$ cat config.mk
export PLATFORM = ihp-sg13g2
export DESIGN_NAME = multicycle_control
export DESIGN_NICKNAME = d
export VERILOG_FILES = /design/src/rtl/multicycle_control.sv
export SDC_FILE = /design/constraint.sdc
export NUM_CORES = 1
export LEC_CHECK = 0
export BUFFER_PORTS_ARGS = -buffer_cell sg13g2_buf_2
export CAP_MARGIN = 20
export CORE_AREA = 18 18 81 84
export DETAILED_ROUTE_END_ITERATION = 8
export DIE_AREA = 0 0 99 102
export PLACE_DENSITY = 0.46
export REMOVE_ABC_BUFFERS = 1
export SETUP_SLACK_MARGIN = 0.4
export SLEW_MARGIN = 0
export SYNTH_ARGS = -nofsm -noshare
export SYNTH_HDL_FRONTEND = slang
export SYNTH_SLANG_ARGS = --single-unit
$ cat constraint.sdc
create_clock -name clk -period 0.92 [get_ports clk]
set_input_delay 0.092 -clock clk [delete_from_list [all_inputs] [get_ports clk]]
set_output_delay 0.092 -clock clk [all_outputs]
set_load 0.01 [all_outputs]
$ cat src/rtl/multicycle_control.sv
// Main control FSM for the multi-cycle RV64 subset datapath (ld, sd, beq, add, sub, and, or).
// Define MULTICYCLE_PERF_EN to add the cycle_cnt / instr_cnt performance counters.
//
//   state     | meaning
//   IDLE      | waiting for run; all controls low
//   FETCH     | IR <= mem[PC], PC <= PC+4 once mem_ready
//   DECODE    | branch target into ALUOut, dispatch on opcode
//   MEM_ADDR  | rs1 + imm into ALUOut
//   MEM_READ  | load data read, held until mem_ready
//   LD_WB     | MDR into rd
//   MEM_WRITE | store, held until mem_ready
//   R_EXEC    | rs1 op rs2 into ALUOut
//   R_WB      | ALUOut into rd
//   BRANCH    | compare rs1/rs2, conditional PC <= ALUOut
//   TRAP      | unsupported opcode; parked until reset
module multicycle_control #(
  parameter int         STATE_W    = 4,
  parameter logic [1:0] PC_INC_SEL = 2'b01
) (
  input  logic               clk,
  input  logic               reset,
  input  logic               run,
  input  logic [6:0]         opcode,
  input  logic               mem_ready,
  output logic               pc_write,
  output logic               pc_write_cond,
  output logic               ir_write,
  output logic               mem_read,
  output logic               mem_write,
  output logic               i_or_d,
  output logic               reg_write,
  output logic               mem_to_reg,
  output logic               alu_src_a,
  output logic [1:0]         alu_src_b,
  output logic [1:0]         alu_operation,
  output logic               pc_source,
  output logic               illegal,
  output logic [STATE_W-1:0] state_o
`ifdef MULTICYCLE_PERF_EN
  ,
  output logic [31:0]        cycle_cnt,
  output logic [31:0]        instr_cnt
`endif
);

  localparam logic [STATE_W-1:0] S_IDLE      = STATE_W'(0);
  localparam logic [STATE_W-1:0] S_FETCH     = STATE_W'(1);
  localparam logic [STATE_W-1:0] S_DECODE    = STATE_W'(2);
  localparam logic [STATE_W-1:0] S_MEM_ADDR  = STATE_W'(3);
  localparam logic [STATE_W-1:0] S_MEM_READ  = STATE_W'(4);
  localparam logic [STATE_W-1:0] S_LD_WB     = STATE_W'(5);
  localparam logic [STATE_W-1:0] S_MEM_WRITE = STATE_W'(6);
  localparam logic [STATE_W-1:0] S_R_EXEC    = STATE_W'(7);
  localparam logic [STATE_W-1:0] S_R_WB      = STATE_W'(8);
  localparam logic [STATE_W-1:0] S_BRANCH    = STATE_W'(9);
  localparam logic [STATE_W-1:0] S_TRAP      = STATE_W'(10);

  localparam logic [6:0] OP_LD   = 7'b0000011;
  localparam logic [6:0] OP_SD   = 7'b0100011;
  localparam logic [6:0] OP_R    = 7'b0110011;
  localparam logic [6:0] OP_BEQ  = 7'b1100011;

  logic [STATE_W-1:0] state_q, state_d;
  logic               illegal_q, illegal_d;

  always_comb begin
    state_d   = state_q;
    illegal_d = illegal_q;
    case (state_q)
      S_IDLE:      if (run) state_d = S_FETCH;
      S_FETCH:     if (mem_ready) state_d = S_DECODE;
      S_DECODE: begin
        case (opcode)
          OP_LD, OP_SD: state_d = S_MEM_ADDR;
          OP_R:         state_d = S_R_EXEC;
          OP_BEQ:       state_d = S_BRANCH;
          default: begin
            state_d   = S_TRAP;
            illegal_d = 1'b1;
          end
        endcase
      end
      S_MEM_ADDR:  state_d = (opcode == OP_LD) ? S_MEM_READ : S_MEM_WRITE;
      S_MEM_READ:  if (mem_ready) state_d = S_LD_WB;
      S_LD_WB:     state_d = S_FETCH;
      S_MEM_WRITE: if (mem_ready) state_d = S_FETCH;
      S_R_EXEC:    state_d = S_R_WB;
      S_R_WB:      state_d = S_FETCH;
      S_BRANCH:    state_d = S_FETCH;
      S_TRAP:      state_d = S_TRAP;
      default:     state_d = S_IDLE;
    endcase
  end

  always_comb begin
    pc_write      = 1'b0;
    pc_write_cond = 1'b0;
    ir_write      = 1'b0;
    mem_read      = 1'b0;
    mem_write     = 1'b0;
    i_or_d        = 1'b0;
    reg_write     = 1'b0;
    mem_to_reg    = 1'b0;
    alu_src_a     = 1'b0;
    alu_src_b     = 2'b00;
    alu_operation = 2'b00;
    pc_source     = 1'b0;
    case (state_q)
      S_FETCH: begin
        mem_read  = 1'b1;
        alu_src_b = PC_INC_SEL;
        // IR and PC load only on the cycle the fetch actually completes
        ir_write  = mem_ready;
        pc_write  = mem_ready;
      end
      S_DECODE:    alu_src_b = 2'b10;
      S_MEM_ADDR: begin
        alu_src_a = 1'b1;
        alu_src_b = 2'b10;
      end
      S_MEM_READ: begin
        mem_read = 1'b1;
        i_or_d   = 1'b1;
      end
      S_LD_WB: begin
        reg_write  = 1'b1;
        mem_to_reg = 1'b1;
      end
      S_MEM_WRITE: begin
        mem_write = 1'b1;
        i_or_d    = 1'b1;
      end
      S_R_EXEC: begin
        alu_src_a     = 1'b1;
        alu_operation = 2'b10;
      end
      S_R_WB:      reg_write = 1'b1;
      S_BRANCH: begin
        alu_src_a     = 1'b1;
        alu_operation = 2'b01;
        pc_write_cond = 1'b1;
        pc_source     = 1'b1;
      end
      default: ;
    endcase
  end

  always_ff @(posedge clk) begin
    if (reset) begin
      state_q   <= S_IDLE;
      illegal_q <= 1'b0;
    end else begin
      state_q   <= state_d;
      illegal_q <= illegal_d;
    end
  end

  assign illegal = illegal_q;
  assign state_o = state_q;

`ifdef MULTICYCLE_PERF_EN
  logic [31:0] cycle_cnt_q, cycle_cnt_d;
  logic [31:0] instr_cnt_q, instr_cnt_d;
  logic        retire;

  always_comb begin
    retire = (state_d == S_FETCH) &&
             ((state_q == S_LD_WB) || (state_q == S_MEM_WRITE) ||
              (state_q == S_R_WB)  || (state_q == S_BRANCH));
    cycle_cnt_d = cycle_cnt_q;
    instr_cnt_d = instr_cnt_q;
    if ((state_q != S_IDLE) && (state_q != S_TRAP)) cycle_cnt_d = cycle_cnt_q + 32'd1;
    if (retire) instr_cnt_d = instr_cnt_q + 32'd1;
  end

  always_ff @(posedge clk) begin
    if (reset) begin
      cycle_cnt_q <= 32'd0;
      instr_cnt_q <= 32'd0;
    end else begin
      cycle_cnt_q <= cycle_cnt_d;
      instr_cnt_q <= instr_cnt_d;
    end
  end

  assign cycle_cnt = cycle_cnt_q;
  assign instr_cnt = instr_cnt_q;
`endif

endmodule
$ cat ihp-sg13g2_excerpts/config.mk
# Some lines of ihp-sg13g2/config.mk
# A value set with ?= is a default, which the design's own settings replace.
export DONT_USE_CELLS += \
sg13g2_lgcp_1 \
sg13g2_sighold \
sg13g2_slgcp_1 \
sg13g2_dfrbp_2
export MIN_ROUTING_LAYER    ?= Metal2
export MAX_ROUTING_LAYER    ?= Metal5
$ cat ihp-sg13g2_excerpts/tech.lef
# Some lines of ihp-sg13g2/lef/sg13g2_tech.lef
LAYER Metal2
  TYPE ROUTING ;
  DIRECTION VERTICAL ;
  PITCH 0.48 ;
  WIDTH 0.20 ;
END Metal2
LAYER Metal3
  TYPE ROUTING ;
  DIRECTION HORIZONTAL ;
  PITCH 0.42 ;
  WIDTH 0.20 ;
END Metal3
LAYER Metal4
  TYPE ROUTING ;
  DIRECTION VERTICAL ;
  PITCH 0.48 ;
  WIDTH 0.20 ;
END Metal4
LAYER Metal5
  TYPE ROUTING ;
  DIRECTION HORIZONTAL ;
  PITCH 0.42 ;
  WIDTH 0.20 ;
END Metal5
# Some lines of ihp-sg13g2/lef/sg13g2_stdcell.lef
SITE CoreSite
  CLASS CORE ;
  SIZE 0.48 BY 3.78 ;
END CoreSite
$ cat ihp-sg13g2_excerpts/setRC.tcl
# Some lines of ihp-sg13g2/setRC.tcl
# kohm/um and pF/um, for estimates until the routed wires are extracted.
set_layer_rc -layer Metal2 -resistance 2.53519E-03 -capacitance 1.69121E-04
set_layer_rc -layer Metal3 -resistance 1.54329E-03 -capacitance 1.82832E-04
set_layer_rc -layer Metal4 -resistance 6.31424E-04 -capacitance 1.66454E-04
set_layer_rc -layer Metal5 -resistance 6.84051E-04 -capacitance 8.57431E-05
set_wire_rc -signal -resistance 2.07259E-03 -capacitance 1.73072E-04
set_wire_rc -clock -resistance 2.48603E-03 -capacitance 1.44812E-04
$ cat ihp-sg13g2_excerpts/cells.lib
/* Excerpt of the cell library that the flow read, with its values unchanged. Cells: for some kinds
   of gate, the type with the most instances after synthesis (run 1). Some cells of the worst setup
   path after synthesis (run 1) are included. Delay tables are given for some arcs of that path.
   Everything else is left out. */
/* ihp-sg13g2/lib/sg13g2_stdcell_typ_1p20V_25C.lib */
library (sg13g2_stdcell_typ_1p20V_25C) {
  delay_model : table_lookup;
  capacitive_load_unit (1,pf);
  leakage_power_unit : "1pW";
  time_unit : "1ns";
  voltage_unit : "1V";
  nom_temperature : 25;
  nom_voltage : 1.2;
  operating_conditions (sg13g2_stdcell_typ_1p20V_25C) {
    process : 1;
    temperature : 25;
    voltage : 1.2;
  }
  lu_table_template (TIMING_DELAY_7x7ds1) {
    variable_1 : input_net_transition;
    variable_2 : total_output_net_capacitance;
  }
  cell (sg13g2_a21oi_1) {
    area : 9.072;
    cell_leakage_power : 114.477;
    pin (Y) {
      direction : "output";
      function : "!((A1*A2)+B1)";
    }
    pin (A1) {
      direction : "input";
      capacitance : 0.00301392;
    }
    pin (A2) {
      direction : "input";
      capacitance : 0.00304949;
    }
    pin (B1) {
      direction : "input";
      capacitance : 0.00287829;
    }
  }
  cell (sg13g2_and2_1) {
    area : 9.072;
    cell_leakage_power : 137.61;
    pin (X) {
      direction : "output";
      function : "(A*B)";
    }
    pin (A) {
      direction : "input";
      capacitance : 0.00254256;
    }
    pin (B) {
      direction : "input";
      capacitance : 0.00253612;
    }
  }
  cell (sg13g2_buf_8) {
    area : 23.5872;
    pin (X) {
      direction : "output";
      function : "A";
      timing () {
        related_pin : "A";
        timing_sense : positive_unate;
        timing_type : combinational;
        cell_fall (TIMING_DELAY_7x7ds1) {
          index_1 ("0.0186, 0.0966, 0.174, 0.3294, 0.6408, 1.263, 2.5074");
          index_2 ("0.001, 0.1872, 0.312, 0.5184, 0.864, 1.44, 2.4");
          values ( \
            "0.0630408, 0.128584, 0.164302, 0.222447, 0.319423, 0.480942, 0.749679", \
            "0.100198, 0.166951, 0.202729, 0.260967, 0.357986, 0.519298, 0.787991", \
            "0.124937, 0.193854, 0.229647, 0.287936, 0.384826, 0.546217, 0.814808", \
            "0.160674, 0.234479, 0.270332, 0.328381, 0.425315, 0.58644, 0.855168", \
            "0.209615, 0.292884, 0.329405, 0.386781, 0.483137, 0.643491, 0.912004", \
            "0.270826, 0.368124, 0.405768, 0.465241, 0.5607, 0.720198, 0.98756", \
            "0.347584, 0.465706, 0.509064, 0.569767, 0.666411, 0.82741, 1.09411" \
          );
        }
      }
    }
    pin (A) {
      direction : "input";
      capacitance : 0.00856578;
    }
  }
  cell (sg13g2_nor2_1) {
    area : 7.2576;
    cell_leakage_power : 82.9235;
    pin (Y) {
      direction : "output";
      function : "!(A+B)";
    }
    pin (A) {
      direction : "input";
      capacitance : 0.00304068;
    }
    pin (B) {
      direction : "input";
      capacitance : 0.00291906;
    }
  }
  cell (sg13g2_nor3_1) {
    area : 9.072;
    pin (Y) {
      direction : "output";
      function : "!(A+B+C)";
      timing () {
        related_pin : "C";
        timing_sense : negative_unate;
        timing_type : combinational;
        cell_rise (TIMING_DELAY_7x7ds1) {
          index_1 ("0.0186, 0.0966, 0.174, 0.3294, 0.6408, 1.263, 2.5074");
          index_2 ("0.001, 0.0234, 0.039, 0.0648, 0.108, 0.18, 0.3");
          values ( \
            "0.05497, 0.255903, 0.392517, 0.618077, 0.995398, 1.62475, 2.67217", \
            "0.079928, 0.28532, 0.42247, 0.648649, 1.02742, 1.6559, 2.70405", \
            "0.0963977, 0.315647, 0.452484, 0.678887, 1.0568, 1.68655, 2.73439", \
            "0.11943, 0.375461, 0.516709, 0.74326, 1.12112, 1.75048, 2.79877", \
            "0.152682, 0.473243, 0.633798, 0.873176, 1.25466, 1.88333, 2.93113", \
            "0.200094, 0.611651, 0.809913, 1.09075, 1.50509, 2.14683, 3.19143", \
            "0.268871, 0.802406, 1.05985, 1.41127, 1.91209, 2.6306, 3.7215" \
          );
        }
      }
    }
    pin (A) {
      direction : "input";
      capacitance : 0.00301098;
    }
    pin (B) {
      direction : "input";
      capacitance : 0.00302226;
    }
    pin (C) {
      direction : "input";
      capacitance : 0.00289876;
    }
  }
}
== Cells and area after synthesis (run 1), for the excerpt's cell types ==
{| class="wikitable"
|+ Instances and area
! cell !! count !! area of all instances (µm²)
|-
| a21oi_1 || 8 || 72.6
|-
| nor2_1 || 7 || 50.8
|-
| and2_1 || 6 || 54.4
|-
| nor3_1 || 3 || 27.2
|-
| buf_8 || 2 || 47.2
|-
| other types (21) || 51 || 676.7
|-
| all cells || 77 || 928.9
|}

== Slew, load and delay along the worst setup path after synthesis (run 1) ==
Ideal clock, no wire load.

* Kind: reg2out
* Clock arrival at the launching flip-flop: 0.0000 ns

{| class="wikitable"
|+ Arcs
! cell !! pins !! edge in and out !! input transition (ns) !! fanout !! output load (pF) !! arc delay (ns) !! arrival at the output (ns)
|-
| dfrbpq_1 || CLK to Q || rise to fall || 0.0000 || 2 || 0.0184 || 0.1879 || 0.1879
|-
| buf_8 || A to X || fall to fall || 0.0644 || 10 || 0.0272 || 0.0942 || 0.2821
|-
| nand2b_2 || A_N to Y || fall to fall || 0.0272 || 4 || 0.0108 || 0.1107 || 0.3928
|-
| nor3_1 || C to Y || fall to rise || 0.0562 || 4 || 0.0183 || 0.2237 || 0.6165
|-
| and2_1 || B to X || rise to rise || 0.2636 || 2 || 0.0123 || 0.1768 || 0.7934
|-
| buf_1 || A to X || rise to rise || 0.0668 || 1 || 0.0100 || 0.0968 || 0.8902
|}

* Arrival time: 0.8902 ns
* Required time: 0.8280 ns
* Path slack: -0.0622 ns

==> results.json, run 1 <==
{
  "rsz_0062_raised_after_global_routing": "yes",
  "post-route-period-util_pct": 103,
  "grt_max_degree": 7,
  "grt_antenna_before_repair": 0,
  "start_kind": "flop",
  "firstDrtPassIters": 4,
  "antenna_left": 0,
  "htree_num_levels": 1,
  "cts_hold_buf": 0,
  "worst_ep_required_time_ns": 0.83,
  "reg2regPathDepth": 7,
  "failed_checks": "negative setup slack",
  "clock_path_buffers": 2,
  "final_cell_area_excluding_filler_cells_um2": 1650,
  "finalWirelength_um": 3020,
  "tritoncts_clock_tree": "done",
  "dieWidth_um": 99,
  "synth.distinct_cells": 26,
  "layout.filler_cells": 284,
  "arrival_ns": 0.86,
  "power_switching_share_pct": 37.8,
  "multi_input_area_um2": 646,
  "power_per_cell_area_nw_per_um2": 999,
  "layout.nets": 161,
  "detailed_place_hpwl_um": 2370,
  "setup_total_negative_slack_ns": -0.0592,
  "layout.area.seq_um2": 252,
  "cts.root.buffer_cell": "sg13g2_buf_2",
  "p_seq_share_pct": 27.1,
  "post_route_cells_drive_above_1_share_pct": 44.3,
  "critical_path.startpoint": "state_o[1]",
  "finalSetupViolCount": 7,
  "synthXorXnorAreaFrac_pct": 0,
  "fin_hold_ws_ns": 0.0989,
  "placement.cell_area_um2": 1300,
  "mostFrequentLayoutCells": "38 x sg13g2_buf_2, 30 x sg13g2_buf_1, 6 x sg13g2_nand2_1",
  "synthesized_instance_count": 77,
  "p_int_uw": 1030,
  "hold_path.startpoint": "reset",
  "vias": 725,
  "placement.io_buffers": 29,
  "worst_slew_margin_rel_pct": 92.1,
  "synth_comb_area_leader": "simple AND/OR/NAND/NOR gates",
  "first_iter_violations": 22,
  "power.net_switching_uw": 622,
  "crit_type": "reg -> out",
  "remaining_drc_errors": 0,
  "p_comb_share_pct": 65.0,
  "crit_path_max_fanout": 5,
  "core-area_um2": 4010,
  "initial_utilization_pct": 23.2,
  "floorplan.rows": 17,
  "drv.max_cap_violation_count": 0,
  "insertion_delay_ns": 0.15,
  "die_footprint_um2": 10100,
  "synth_area_per_cell_um2": 12.1,
  "type_of_the_tightest_min_delay_check": "in -> reg",
  "synth.yosys.seq_area_share_pct": 26.4,
  "num_tap_cells": 0,
  "finalWorstPathRequiredPeriod_ns": 0.948,
  "timing.clock.skew_ns": 0.0116,
  "dominantRegCellSynth": "sg13g2_dfrbpq_1",
  "mostFrequentLayoutCell": "sg13g2_buf_2",
  "leakage_uw": 0.153,
  "grt_first_pass_wirelength_um": 4650,
  "synth_compound_gate_area_share_pct": 20.7,
  "synth_mux_area_share_pct": 0,
  "drv_slew": 0,
  "timing.hold.worst_path_depth": 2,
  "number_of_synthesized_register_bits": 5,
  "routed_wire_length_per_instance_um": 20.3,
  "max_fanout_violation_count": 0,
  "crit_path_end_kind": "output pin",
  "synthToLayoutAreaGrowth_pct": 77.5,
  "grt_util_all_layers_pct": 4.24,
  "worst_tran_pin_value_ns": 0.198,
  "clk_pin_slew_ns": 0.05,
  "syn_area_um2": 929,
  "p_clk_share_pct": 7.9,
  "fp.dieH_um": 102,
  "avgViaCountPerCell": 4.87,
  "hold_viol_final": 0,
  "ys.warnings.count": 1,
  "synth_simple_gate_area_share_pct": 40.2,
  "max-vdd-ir-drop_mv": 8.54,
  "design.portCount": 30,
  "cts_inserted_buffers": 3,
  "final.setup.worst_slack_ns": -0.0276,
  "tritoncts_num_sinks": 5,
  "crit-reg2reg-launch": "state_o[1]",
  "maxClockFrequency_ghz": 1.06,
  "gp_congestion": 0.523,
  "global_route.overflow_total": 0,
  "antenna-diode-count": 0,
  "vias_in_the_first_global_route": 755,
  "run_status": "complete, but fails checks"
}
-- timing repair --
item,4_1_cts,5_1_grt
setup buffers,13,7
cloned,0,0
setup endpoints to repair,23,24
gates resized for setup,23,10
pin swaps,7,11
-- worst max-delay path, stage by stage (launching register included) --
cell and delay, ns:
sg13g2_dfrbpq_2 0.21, sg13g2_buf_1 0.08, sg13g2_nor2b_2 0.13, sg13g2_buf_1 0.09, sg13g2_and2_1 0.10, sg13g2_buf_2 0.09
-- cells by family (layout without fill, tap and decap cells) --
| group | count (synthesis) | in the layout |
|---|---|---|
| and+or+nand+nor | 41 | 41 |
| DFF | 5 | 5 |
| other | 1 | 5 |
| AOI/OAI and AO/OA | 19 | 19 |
| buffers and inverters | 11 | 79 |
-- synth_stat cells (2+ instances only) --
cell type | instances | area (um^2)
sg13g2_a21oi_1 | 8 | 72.6
sg13g2_a22oi_1 | 3 | 32.5
sg13g2_and2_1 | 6 | 54.4
sg13g2_buf_1 | 3 | 21.8
sg13g2_buf_8 | 2 | 47.2
sg13g2_dfrbpq_1 | 5 | 245
sg13g2_inv_1 | 5 | 27.2
sg13g2_nand2_1 | 6 | 43.5
sg13g2_nand3_1 | 4 | 36.3
sg13g2_nor2_1 | 7 | 50.8
sg13g2_nor2b_1 | 5 | 45.4
sg13g2_nor3_1 | 3 | 27.2
sg13g2_nor4_1 | 2 | 21.8
sg13g2_o21ai_1 | 5 | 45.4
sg13g2_or3_1 | 2 | 25.4
-- through the flow --
stage / total power [uW] / utilization, % / setup slack [ns] / cells
floorplan: 850 / - / -0.0172 / 75
global placement: 1260 / 32.3 / -0.0221 / 125
detailed placement: 1250 / 32.3 / -0.0574 / 125
CTS: 1570 / 39.0 / -0.00330 / 142
global route: 1800 / 41.1 / -0.110 / 149
finish: 1650 / 41.1 / -0.0276 / 149
-- power by group through the flow --
| stage | clock (uW) | sequential (uW) | combinational, uW |
|---|---|---|---|
| floorplan | 0 | 475 | 374 |
| global placement | 0 | 443 | 815 |
| detailed placement | 0 | 447 | 801 |
| CTS | 124 | 445 | 1000 |
| global route | 154 | 452 | 1200 |
| finish | 130 | 446 | 1070 |
-- flip-flops by register name, indices dropped and copies added, names as in the netlist --
signal / count
illegal: 1
state_o: 4
-- path summary, 6_finish.rpt --
| kind | endpoint | slack (ns) |
|---|---|---|
| worst max-delay path | alu_src_b[1] | -0.03 |
| worst min-delay path | state_o[0] | 0.1 |
| worst max register to register | state_o[0] | 0 |
| worst min register to register | illegal | 0.35 |
-- final cells by class --
type                       count  area share, %
clock inverter                 1          0.330
inverter                       5           1.76
multi-input combinational     60           39.2
sequential                     5           15.3
timing repair buffer          70           39.6
clock buffer                   3           1.65
tie                            5           2.20
-- routing by layer --
metal | wire length, um | share of wire (%) | global-route usage, % | up-vias
Metal3 | 1310 | 43 | 6.35 | 8
Metal4 | 56 | 1.9 | 0 | 0
Metal1 | - | - | - | 407
Metal2 | 1650 | 55 | 11.1 | 310
Metal5 | 0 | 0 | 0 | -
Power figures use the tool's default switching activity.
==> inputs of run 2 (changes only) <==
- ABC_AREA: default -> 1
- PLACE_DENSITY: 0.46 -> 0.47
==> results.json, run 2 <==
{
  "run_status": "complete, but fails checks",
  "failed_checks": "negative setup slack",
  "vias_in_the_first_global_route": 748,
  "drv.max_cap_violation_count": 0,
  "cp_top_family": "simple AND/OR/NAND/NOR gates",
  "power_per_cell_area_nw_per_um2": 1170,
  "dominantRegCellSynth": "sg13g2_dfrbpq_1",
  "tritoncts_num_sinks": 5,
  "placement.io_buffers": 29,
  "rsz_0062_raised_after_global_routing": "yes",
  "first_iter_violations": 20,
  "floorplan.rows": 17,
  "tritoncts_clock_tree": "done",
  "dieWidth_um": 99,
  "cell_types_occupying_the_most_area_after_synthesis": "sg13g2_dfrbpq_1 26%, sg13g2_nand2_1 10%, sg13g2_nor2_1 8.4%",
  "grt_max_degree": 6,
  "post_route_cells_drive_above_1_share_pct": 60.5,
  "max-vdd-ir-drop_mv": 10.6,
  "firstDrtPassIters": 4,
  "worst_slew_margin_rel_pct": 92.3,
  "finalSetupViolCount": 6,
  "synth_area_leader_cell": "sg13g2_dfrbpq_1",
  "arrival_ns": 0.89,
  "cts_inserted_buffers": 3,
  "synth_mux_area_share_pct": 0,
  "antenna_left": 0,
  "clk_pin_slew_ns": 0.04,
  "layout.nets": 164,
  "synth_comb_area_leader": "simple AND/OR/NAND/NOR gates",
  "maxClockFrequency_ghz": 1.01,
  "routed_wire_length_per_instance_um": 19.6,
  "layout.cells.non_filler": 152,
  "fin_hold_ws_ns": 0.0983,
  "mostFrequentLayoutCells": "34 x sg13g2_buf_2, 20 x sg13g2_buf_1, 12 x sg13g2_nand2_2",
  "detailed_place_hpwl_um": 2220,
  "crit_chain": "inv_2 > buf_2 > nor4_2 > or3_1 > buf_2",
  "synth_top_area_share_pct": 25.9,
  "synthMostInstantiatedCell": "sg13g2_nand2_1",
  "global_route.overflow_total": 0,
  "top_cell_types_by_occurrence_after_synthesis": "13 x sg13g2_nand2_1, 11 x sg13g2_nor2_1, 10 x sg13g2_inv_1",
  "timing.clock.skew_ns": 0.00173,
  "finalWorstPathRequiredPeriod_ns": 0.986,
  "layout.filler_cells": 268,
  "avgViaCountPerCell": 4.74,
  "max_fanout_violation_count": 0,
  "mostFrequentLayoutCell": "sg13g2_buf_2",
  "clock_path_buffers": 2,
  "synthesized_instance_count": 85,
  "crit_path_end_kind": "output pin",
  "crit_path_max_fanout": 4,
  "worst_ep_required_time_ns": 0.83,
  "design.portCount": 30,
  "place_inst": 128,
  "grt_util_all_layers_pct": 4.15,
  "num_tap_cells": 0,
  "post-route-period-util_pct": 107,
  "grt_antenna_before_repair": 0,
  "die_footprint_um2": 10100,
  "finalWirelength_um": 2980,
  "cpPeakStageDelay_ns": 0.21,
  "fp.dieH_um": 102,
  "cts.root.buffer_cell": "sg13g2_buf_2",
  "antenna-diode-count": 0,
  "cpMostUsedCell": "sg13g2_buf_2",
  "crit_type": "reg -> out",
  "syn_area_um2": 945,
  "remaining_drc_errors": 0,
  "leakage_uw": 0.152,
  "vias": 720,
  "synthToLayoutAreaGrowth_pct": 89.6,
  "largest_reg_flops": 4,
  "core-area_um2": 4010,
  "synth.distinct_cells": 22,
  "drv_slew": 0,
  "synth_compound_gate_area_share_pct": 9.21,
  "initial_utilization_pct": 23.6,
  "critPathBufInv": 3,
  "synth_simple_gate_area_share_pct": 52.2,
  "synth.yosys.seq_area_share_pct": 25.9,
  "ys.warnings.count": 1,
  "type_of_the_tightest_min_delay_check": "in -> reg",
  "grt_first_pass_wirelength_um": 4660,
  "worst_tran_pin_value_ns": 0.192,
  "gp_congestion": 0.456,
  "final.setup.worst_slack_ns": -0.0658,
  "htree_num_levels": 1,
  "hold_viol_final": 0,
  "number_of_synthesized_register_bits": 5,
  "start_kind": "flop",
  "synth_area_per_cell_um2": 11.1,
  "insertion_delay_ns": 0.14,
  "synthXorXnorAreaFrac_pct": 0,
  "timing.critical_path.slowest_stage_cell": "sg13g2_dfrbpq_2"
}
## run 2: where the power goes
part	total (uW)	switching [uW]	internal (uW)
clock	120	52.7	67.1
combinational	1510	728	778
sequential	471	56.6	415
total	2100	837	1260
## run 2: through the flow
stage | util, % | setup TNS, ns | setup WS, ns | power [uW] | area, um^2
final | 44.7 | -0.202 | -0.0658 | 2100 | 1790
after global routing | 44.7 | -0.977 | -0.119 | 2250 | 1790
after CTS | 42.0 | -0.0152 | -0.00975 | 1890 | 1690
after detailed placement | 32.8 | 0 | 0.0345 | 1380 | 1320
after global placement | 32.8 | -0.0111 | -0.0111 | 1400 | 1320
after floorplan | - | 0 | 0.0937 | 996 | 953
## run 2: final timing paths
kind | startpoint | endpoint | slack (ns) | cells after the start
worst max-delay path | state_o[1] | alu_src_a | -0.07 | 5
worst min-delay path | reset | illegal | 0.1 | 2
worst max register to register | state_o[3] | state_o[1] | -0.04 | 7
worst min register to register | illegal | illegal | 0.30 | 2
## run 2: area by class of cell
class | instances | area (um^2) | share of cell area [%]
Sequential cell | 5 | 252 | 14.1
Clock buffer | 3 | 27.2 | 1.52
Clock inverter | 1 | 5.44 | 0.304
Tie cell | 5 | 36.3 | 2.02
Inverter | 14 | 111 | 6.17
Multi-Input combinational cell | 62 | 675 | 37.7
Timing Repair Buffer | 62 | 686 | 38.3
## run 2: repair_timing
item | in CTS | in global routing
endpoints found under the setup margin | 23 | 24
pin swaps | 15 | 9
resized for setup | 37 | 14
hold buffers | 0 | 0
setup buffers | 17 | 3
## run 2: layer usage
layer,wire [um],global-route usage [%],share of wire [%]
Metal2,1830,11.9,61
Metal3,1150,5.35,39
Metal4,7,0,0.23
Metal5,0,0,0
## run 2: cell families (layout without fill, tap and decap cells)
group,Yosys count,after routing
flip-flops,5,5
AO/OA/AOI/OAI,9,9
AND/OR/NAND/NOR,53,53
buffers and inverters,17,80
other,1,5
==> inputs of run 3 (changes only) <==
- PLACE_DENSITY: 0.47 -> default
==> results.json, run 3 (synthesized netlist as in run 2, its figures left out) <==
{
  "worst_tran_pin_value_ns": 0.218,
  "final.setup.worst_slack_ns": -0.00812,
  "rsz_0062_raised_after_global_routing": "yes",
  "crit_chain": "nor2_2 > buf_2 > nand2_2 > nand2_2 > nand2_2 > nand2_2 > a21oi_2 > nor2b_2",
  "drv.max_cap_violation_count": 0,
  "first_iter_violations": 45,
  "antenna_left": 0,
  "max_fanout_violation_count": 0,
  "post-route-period-util_pct": 101,
  "run_status": "complete, but fails checks",
  "gr_peak_layer": "Metal2",
  "initial_utilization_pct": 23.6,
  "crit_path_end_kind": "flop",
  "max-vdd-ir-drop_mv": 6.41,
  "gp_congestion": 0.452,
  "routed_wire_length_per_instance_um": 18.8,
  "fin_hold_ws_ns": 0.0920,
  "power_per_cell_area_nw_per_um2": 1180,
  "type_of_the_tightest_min_delay_check": "in -> reg",
  "insertion_delay_ns": 0.14,
  "leakage_uw": 0.162,
  "metal4WireLength_um": 89,
  "maxClockFrequency_ghz": 1.08,
  "design.portCount": 30,
  "arrival_ns": 0.95,
  "timing.clock.skew_ns": 0.00276,
  "die_footprint_um2": 10100,
  "core-area_um2": 4010,
  "antenna-diode-count": 0,
  "layout.filler_cells": 280,
  "placement.cell_area_um2": 1260,
  "grt_first_pass_wirelength_um": 4090,
  "cts.root.buffer_cell": "sg13g2_buf_2",
  "cp_top_family": "simple AND/OR/NAND/NOR gates",
  "detailed_place_hpwl_um": 2100,
  "groute.layer.metal4.usage_pct": 0,
  "finalSetupViolCount": 1,
  "floorplan.rows": 17,
  "worst_ep_required_time_ns": 0.95,
  "drv_slew": 0,
  "placement.io_buffers": 29,
  "grt_antenna_before_repair": 0,
  "dieWidth_um": 99,
  "failed_checks": "negative setup slack",
  "crit-reg2reg-launch": "state_o[2]",
  "remaining_drc_errors": 0,
  "cpMostUsedCell": "sg13g2_nand2_2",
  "finalWorstPathRequiredPeriod_ns": 0.928,
  "clock_path_buffers": 2,
  "mostFrequentLayoutCell": "sg13g2_buf_2",
  "grt_max_degree": 7,
  "finalWirelength_um": 2620,
  "fp.dieH_um": 102,
  "num_tap_cells": 0,
  "crit_type": "reg -> reg",
  "firstDrtPassIters": 4,
  "vias": 685,
  "critPathBufInv": 1,
  "clk_pin_slew_ns": 0.04,
  "timing.critical_path.slowest_stage_cell": "sg13g2_dfrbpq_2",
  "avgViaCountPerCell": 4.93,
  "global_route.usage.metal3_pct": 4.42,
  "metal3_length_um": 884,
  "gr-usage-metal2_pct": 11.0,
  "drt-metal2-wl_um": 1640,
  "final_cell_area_excluding_filler_cells_um2": 1550,
  "hold_path.startpoint": "reset",
  "mostFrequentLayoutCells": "33 x sg13g2_buf_2, 13 x sg13g2_buf_1, 10 x sg13g2_nand2_2",
  "global_route.overflow_total": 0,
  "crit_path_max_fanout": 5,
  "hold_viol_final": 0,
  "layout.nets": 151,
  "largest_reg_flops": 4,
  "grt_util_all_layers_pct": 3.69,
  "vias_in_the_first_global_route": 639,
  "start_kind": "flop",
  "synthToLayoutAreaGrowth_pct": 64.1,
  "critical_path.startpoint": "state_o[2]",
  "htree_num_levels": 1,
  "post_route_cells_drive_above_1_share_pct": 55.4,
  "cts_inserted_buffers": 3,
  "tritoncts_clock_tree": "done",
  "cpPeakStageDelay_ns": 0.21,
  "tritoncts_num_sinks": 5,
  "worst_slew_margin_rel_pct": 91.3
}
## run 3: path summary, 6_finish.rpt
kind / endpoint / cells after the start / slack, ns
hold reg to reg: illegal / 2 / 0.31
setup reg to reg: state_o[1] / 8 / -0.008
hold / removal: illegal / 2 / 0.09
setup / recovery: state_o[1] / 8 / -0.008
## run 3: metal layers
metal | part of all wire [%] | up-vias
Metal5 | 0 | -
Metal3 | 34 | 27
Metal2 | 63 | 289
Metal4 | 3.4 | 0
Metal1 | - | 369
## run 3: per-stage QoR
stage | util, % | power, uW | setup WS (ns) | cells | TNS, ns
after global routing | 38.7 | 1980 | -0.0686 | 139 | -0.587
after detailed placement | 31.4 | 1340 | 0.0224 | 119 | 0
after CTS | 37.2 | 1720 | 0.0194 | 135 | 0
after floorplan | - | 996 | 0.0937 | 86 | 0
after global placement | 31.4 | 1340 | 0.0318 | 119 | 0
final | 38.7 | 1830 | -0.00812 | 139 | -0.00812
## run 3: area by class of cell
type                    instances  area, um^2  share of cell area [%]
clock inverters                 1        5.44                   0.351
inverters                      14        96.2                    6.20
repair buffers                 49         508                    32.7
clock buffers                   3        27.2                    1.75
flip-flops and latches          5         252                    16.3
multi-input cells              62         626                    40.4
tie cells                       5        36.3                    2.34
## run 3: power breakdown
group	switching, uW	internal (uW)
logic	624	609
clock network	52.1	67.1
registers	60.1	415
total	736	1090
## run 3: timing repair
action | in CTS | in global routing
setup buffers | 12 | 4
endpoints found under the setup margin | 23 | 24
gates resized for setup | 19 | 10
cloned | 0 | 0
hold buffers | 0 | 0
pin swaps | 9 | 8
